--- src/rtl/seg_scan_ctrl.sv ---
// seg_scan_ctrl: time-multiplexed driver for a common-anode hex 7-segment display.
// Presents one nibble at a time to a shared decoder and registers its segments.
//
// Ports:
//   i_clk, i_rst   clock, synchronous active-high reset
//   i_en           scan enable; low forces digit 0, cnt 0 and a blank display
//   i_dat          4*DIGITS-bit value, digit 0 is the least significant nibble
//   i_load         strobe capturing i_dat; it reaches the display at a frame boundary
//   i_blank_lz     blank leading zero digits (digit 0 always shown)
//   o_ack          pulse when a loaded value becomes the displayed value
//   o_nib          nibble of the displayed value for the current digit
//   i_seg          decoder segments for o_nib, active-low, bit0 = a
//   o_seg, o_an    registered segments / one-hot-low anodes
//   o_frame        pulse after the last digit slot of each frame
module seg_scan_ctrl #(
    parameter int DIGITS = 8,
    parameter int DIV    = 50000,
    parameter int GUARD  = 16
) (
    input  logic                  i_clk,
    input  logic                  i_rst,
    input  logic                  i_en,
    input  logic [4*DIGITS-1:0]   i_dat,
    input  logic                  i_load,
    input  logic                  i_blank_lz,
    output logic                  o_ack,
    output logic [3:0]            o_nib,
    input  logic [6:0]            i_seg,
    output logic [6:0]            o_seg,
    output logic [DIGITS-1:0]     o_an,
    output logic                  o_frame
);

    localparam int CW = (DIV > 1) ? $clog2(DIV) : 1;
    localparam int IW = $clog2(DIGITS);
    localparam int W  = 4 * DIGITS;

    localparam logic [CW-1:0]     CNT_MAX = CW'(DIV - 1);
    localparam logic [IW-1:0]     IDX_MAX = IW'(DIGITS - 1);
    localparam logic [DIGITS-1:0] AN_ONE  = DIGITS'(1);

    logic [CW-1:0]     cnt;
    logic [IW-1:0]     idx;
    logic [W-1:0]      shadow;
    logic [W-1:0]      pending;
    logic              pend;

    logic              tick;
    logic              last;
    logic              commit;
    logic              guard_done;
    logic              blank_now;
    logic              show;
    logic [DIGITS-1:0] hi_zero;

    assign tick  = i_en && (cnt == CNT_MAX);
    assign last  = (idx == IDX_MAX);

    // Display updates only between frames while scanning, so a value
    // never appears half old / half new.  When idle, commit at once.
    assign commit = i_en ? (tick && last) : 1'b1;

    generate
        if (GUARD == 0) begin : g_no_guard
            assign guard_done = 1'b1;
        end else begin : g_guard
            assign guard_done = (cnt >= CW'(GUARD));
        end
    endgenerate

    // hi_zero[k]: nibbles DIGITS-1 down to k are all zero.
    always_comb begin
        logic z;
        z       = 1'b1;
        hi_zero = '0;
        for (int k = DIGITS - 1; k >= 0; k--) begin
            z          = z && (shadow[4*k +: 4] == 4'h0);
            hi_zero[k] = z;
        end
    end

    assign blank_now = i_blank_lz && (idx != '0) && hi_zero[idx];
    assign show      = i_en && guard_done && !blank_now;
    assign o_nib     = shadow[{idx, 2'b00} +: 4];

    always_ff @(posedge i_clk) begin
        if (i_rst) begin
            cnt     <= '0;
            idx     <= '0;
            shadow  <= '0;
            pending <= '0;
            pend    <= 1'b0;
            o_an    <= '1;
            o_seg   <= 7'h7F;
            o_ack   <= 1'b0;
            o_frame <= 1'b0;
        end else begin
            if (!i_en) begin
                cnt <= '0;
                idx <= '0;
            end else if (tick) begin
                cnt <= '0;
                idx <= last ? '0 : idx + 1'b1;
            end else begin
                cnt <= cnt + 1'b1;
            end

            o_frame <= tick && last;
            o_an    <= show ? ~(AN_ONE << idx) : '1;
            o_seg   <= show ? i_seg : 7'h7F;
            o_ack   <= 1'b0;

            // A load coinciding with the commit bypasses the holding
            // register; a later load overwrites an earlier one.
            if (commit && i_load) begin
                shadow <= i_dat;
                pend   <= 1'b0;
                o_ack  <= 1'b1;
            end else if (commit && pend) begin
                shadow <= pending;
                pend   <= 1'b0;
                o_ack  <= 1'b1;
            end else if (i_load) begin
                pending <= i_dat;
                pend    <= 1'b1;
            end
        end
    end

endmodule

--- config.mk ---
export PLATFORM = ihp-sg13g2
export DESIGN_NAME = seg_scan_ctrl
export DESIGN_NICKNAME = d
export VERILOG_FILES = /design/src/rtl/seg_scan_ctrl.sv
export SDC_FILE = /design/constraint.sdc
export NUM_CORES = 1
export LEC_CHECK = 0
export BUFFER_PORTS_ARGS = -buffer_cell sg13g2_buf_4
export CAP_MARGIN = 15
export CORE_MARGIN = 22
export CORE_UTILIZATION = 30
export DETAILED_ROUTE_END_ITERATION = 16
export GPL_ROUTABILITY_DRIVEN = 0
export SLEW_MARGIN = 25
export SYNTH_ARGS = -nofsm -noshare
export SYNTH_HDL_FRONTEND = slang
export SYNTH_SLANG_ARGS = --single-unit
--- constraint.sdc ---
create_clock -name i_clk -period 2.1 [get_ports i_clk]
set_input_delay 0.42 -clock i_clk [delete_from_list [all_inputs] [get_ports i_clk]]
set_output_delay 0.42 -clock i_clk [all_outputs]
set_load 0.01 [all_outputs]
# Word level (Yosys, flattened, before mapping)
# Cells that the tools add are included.
# Widths: inputs -> output; s select.
[op_classes] add_sub_neg=2 n_lt_le_gt_ge=2 n_eq_ne=2 n_shift=2 muxes=8 n_bitwise=5 reduce_logical=31
[ops] operator="$mux 32" count=2
[ops] operator="$logic_not 4->1" count=8
[ops] operator="$shiftx 32x6->4" count=1
[ops] operator="$add 16x1->16 const B" count=1
[ops] operator="$eq 16x16->1 const B" count=1
[ops] operator="$ge 16x5->1 const B" count=1
[ops] operator="$logic_and 1x1->1" count=15
[ops] operator="$not 8->8" count=1
[ops] operator="$shl 1x3->8 const A" count=1
[ops] operator="$reduce_or 3->1" count=2
[ops] operator="$lt 3x4->1 const B" count=1
[ops] operator="$mux 1" count=4
[ops] operator="$not 1->1" count=4
[ops] operator="$reduce_or 2->1" count=2
[ops] operator="$add 3x1->3 const B" count=1
[ops] operator="$bmux 1 s3" count=1
[ops] operator="$eq 3x3->1 const B" count=1
[ops] operator="$mux 3" count=1
[ops] operator="$reduce_and 3->1" count=1
[ops] operator="$reduce_bool 3->1" count=1
[ops] operator="$reduce_bool 2->1" count=1
[ops] operator="$logic_not 1->1" count=1
[totals] reg_bits=101 in_bits=44 out_inout_bits=21 word_cells=61

# Depth between registers and ports, before layout
[depth] ltp_word=15 depth_mapped=9 mapped_depth_nobuf=5

# Worst setup path after synthesis
# Ideal clock, no wire load.
[synth_path] path_type="register to output" start="register idx[0]" end="output port o_nib[1]" t_arrival_ns=0.960 t_required_ns=1.680 path_slack_ns=0.720 path_stages_with_launch=5 n_path_buf=2 cell_sequence="dfrbpq_1 buf_2 buf_1 mux4_1 o21ai_1"
[synth_between] elab_chain_len=1
[synth_lines] item="start: declaration" line="43" source="logic [IW-1:0] idx;"
[synth_lines] item="start signal: assignment" line="103" source="idx <= last ? '0 : idx + 1'b1;"
[synth_lines] item="$shiftx 32x6->4" line="84" source="assign o_nib = shadow[{idx, 2'b00} +: 4];"
[synth_lines] item="end: declaration" line="27" source="output logic [3:0] o_nib,"
# Every way passes these cells.

# Final worst setup path
[layout_path] start="register idx[0]" end="output port o_nib[2]"
# The elaborated chain is that of the path after synthesis.

==> results.json <==
{
  "post_synth_instance_area_um2": 9100,
  "via_per_inst": 5.45,
  "crit_start": "idx[0]",
  "r2r-end": "shadow[0]",
  "timing.max_cap.violations": 0,
  "synth-warning-count": 1,
  "detail_route.iter0.violations": 160,
  "unrepaired_setup_endpoints_after_global_routing": "no",
  "synth_top_area_frac": 0.544,
  "die_ar_um2": 47600,
  "clkSinkCount": 101,
  "clk_pin_slew_ns": 0.03,
  "clock_buffer_count_from_cts": 17,
  "ff2ff_path_depth": 7,
  "cp.depth": 5,
  "synth_ff_type": "sg13g2_dfrbpq_1",
  "synth.ff_latch_count": 101,
  "hold_viol_final": 0,
  "final_max_slew_viol_count": 0,
  "avgSynthCellArea_um2": 17.7,
  "skew_ns": 0.00383,
  "area_taken_by_multi_input_logic_gates_um2": 3410,
  "finalSetupViolations": 0,
  "cp_data_required_time_ns": 1.68,
  "post_synth_inst_count": 515,
  "drv_fanout": 1,
  "min_from": "i_dat[20]",
  "synth_cell_types": 29,
  "grt_pass1_wl_mm": 27.0,
  "die_height_um": 218,
  "postLayoutSetupSlackWorst_ns": 0.270,
  "grt_max_degree": 17,
  "routed_wire_length_per_instance_um": 23.9,
  "postCtsHoldBufs": 0,
  "timing.hold.worst.class": "primary input to flip-flop",
  "clk-insertion-delay-late_ns": 0.30,
  "fin_tns_setup_ns": 0,
  "setup.worst_path.end_class": "output pin",
  "seqCellArea_um2": 4950,
  "nNetsFinal": 750,
  "timing.critical_path.max_delay_family": "buffers and inverters",
  "postCtsSetupRepairBufs": 0,
  "powerDensity_nw_per_um2": 409,
  "timing.final.crit_period_ns": 1.83,
  "drt_drc_violations_left": 0,
  "crit_path_end": "o_nib[2]",
  "leakagePower_nw": 1190,
  "port_buffers": 64,
  "core_area_um2": 29600,
  "cts_max_path_buffers": 2,
  "synth_top_cell_by_area": "sg13g2_dfrbpq_1",
  "ir_drop_v": 0.0124,
  "period_share": 0.871,
  "drive_above_1_share": 0.119,
  "grt_pass1_vias": 4229,
  "floorplan.die.width_um": 218,
  "synthToLayoutAreaGrowth_pct": 25.7,
  "dp.final_hpwl_mm": 13.5,
  "tightest_slew_ns": 0.460,
  "crit_path_cell_trace": "buf_2 > buf_8 > mux4_1 > o21ai_1 > buf_4",
  "grt_remaining_overflow": 0,
  "drt-pass1-iter-count": 4,
  "vias": 3898,
  "floorplan.initialDensity": 0.308,
  "cp-start-kind": "flip-flop",
  "critPathArrivalTime_ns": 1.41,
  "failed_checks": "max-fanout violations",
  "yosys-top-cells-area": "sg13g2_dfrbpq_1, sg13g2_nand2_1, sg13g2_a221oi_1, sg13g2_o21ai_1, sg13g2_nand2b_1",
  "layout.filler_cells": 1886,
  "crit_slowest_cell": "sg13g2_dfrbpq_1",
  "slew-limit-headroom": 0.817,
  "groute.usage.overall": 0.0501,
  "synth-seq-area-share": 0.544,
  "cp_max_fo": 8,
  "fmax_mhz": 547,
  "cpPeakStageDelay_ns": 0.24,
  "grt_antenna_before_repair": 0,
  "worst-path-buf-inv": 3,
  "drt-total-wl_mm": 17.1,
  "critical_path_class": "flip-flop to output pin",
  "cts-htree-levels": 4,
  "antenna_cells": 0,
  "cts_tree": "done",
  "tap_cells": 0,
  "placement_rows": 45,
  "cts_resized": 0,
  "clockRootBuffer": "sg13g2_buf_8",
  "drtAntennaViolNets": 0,
  "rrSetupSlack_ns": 0.50,
  "run_status": "finished with violations",
  "floorplan.io_pins": 65,
  "timing.rr.start": "cnt[10]",
  "dp_slack_ns": 0.439
}
## state kept, by name, summed over array words and instances (netlist names)
name,count
idx,3
shadow,32
o_frame,1
o_ack,1
pend,1
o_seg,7
o_an,8
pending,32
cnt,16
## stage by stage
step                      utilization  area (um2)  power, mW  std cells  hold WS, ns
after floorplan                     -        9820       2.86        615        0.279
after global placement          0.359       10600       2.96        687        0.289
after detailed placement        0.359       10600       2.96        687        0.291
after CTS                       0.387       11400       4.72        715        0.274
after global routing            0.387       11400       4.83        715        0.265
final                           0.387       11400       4.67        715        0.293
## cells in the final DEF, fill, tap and decap left out
cell type / n
sg13g2_buf_1: 52
sg13g2_tiehi: 101
sg13g2_buf_4: 64
sg13g2_nor2_1: 27
sg13g2_buf_8: 2
sg13g2_dfrbpq_1: 101
sg13g2_or3_1: 1
sg13g2_inv_1: 46
sg13g2_nor2b_1: 3
sg13g2_nor3_2: 2
sg13g2_or4_1: 1
sg13g2_and2_1: 3
sg13g2_o21ai_1: 40
sg13g2_a21oi_1: 35
sg13g2_xnor2_1: 5
sg13g2_nor3_1: 8
sg13g2_nand4_1: 11
sg13g2_xor2_1: 13
sg13g2_nand3b_1: 7
sg13g2_mux4_1: 8
sg13g2_a221oi_1: 33
sg13g2_nand3_1: 10
sg13g2_buf_2: 1
sg13g2_buf_16: 16
sg13g2_a21o_1: 2
sg13g2_nand2_1: 80
sg13g2_or2_1: 1
sg13g2_nand2b_1: 36
sg13g2_nor4_1: 6
## layout make-up
type                            instances  share of cell area
Clock inverter                         11             0.00524
Timing Repair Buffer                  118               0.117
Multi-Input combinational cell        332               0.299
Inverter                               35              0.0167
Clock buffer                           17              0.0655
Tie cell                              101              0.0641
Sequential cell                       101               0.433
## power breakdown
group          internal, mW  switching (mW)
logic                 0.117           0.144
clock network          1.16           0.579
registers              2.65          0.0255
## routing by layer
metal,GRT usage,routed length (um),part of all wire
Metal2,0.122,8690,0.51
Metal3,0.0826,7790,0.46
Metal4,0,616,0.036
Metal5,0,0,0
## cells by family (layout without fill, tap and decap cells)
kind of cell / count (synthesis) / after routing / synth area share
simple gates: 196 / 196 / 0.183
compound gates: 110 / 110 / 0.130
flops: 101 / 101 / 0.544
buf+inv: 81 / 181 / 0.0800
xor+xnor: 18 / 18 / 0.0287
mux: 8 / 8 / 0.0335
other cells: 1 / 101 / 0.000798
## worst min path at each step
stage,end,slack [ns],cells after the start
2_1_floorplan,pending[0],0.28,2
3_3_place_gp,pending[7],0.29,2
3_5_place_dp,pending[11],0.29,2
4_1_cts,pending[22],0.27,3
5_1_grt,pending[8],0.27,3
6_report,pending[20],0.29,3
## synth_stat cells, drive strengths merged, types with 7 or more instances
cell and count:
nand2b 36, mux4 8, nand3b 7, dfrbpq 101, nand3 10, a221oi 33
inv 35, nand2 80, o21ai 40, xor2 13, buf 46, nand4 11
nor3 10, a21oi 35, nor2 27
## worst min-delay path, stage by stage
cell and delay (ns):
sg13g2_buf_4 0.06, sg13g2_nand2_1 0.03, sg13g2_a21oi_1 0.05
No activity file was read; power rests on OpenSTA's default activity.
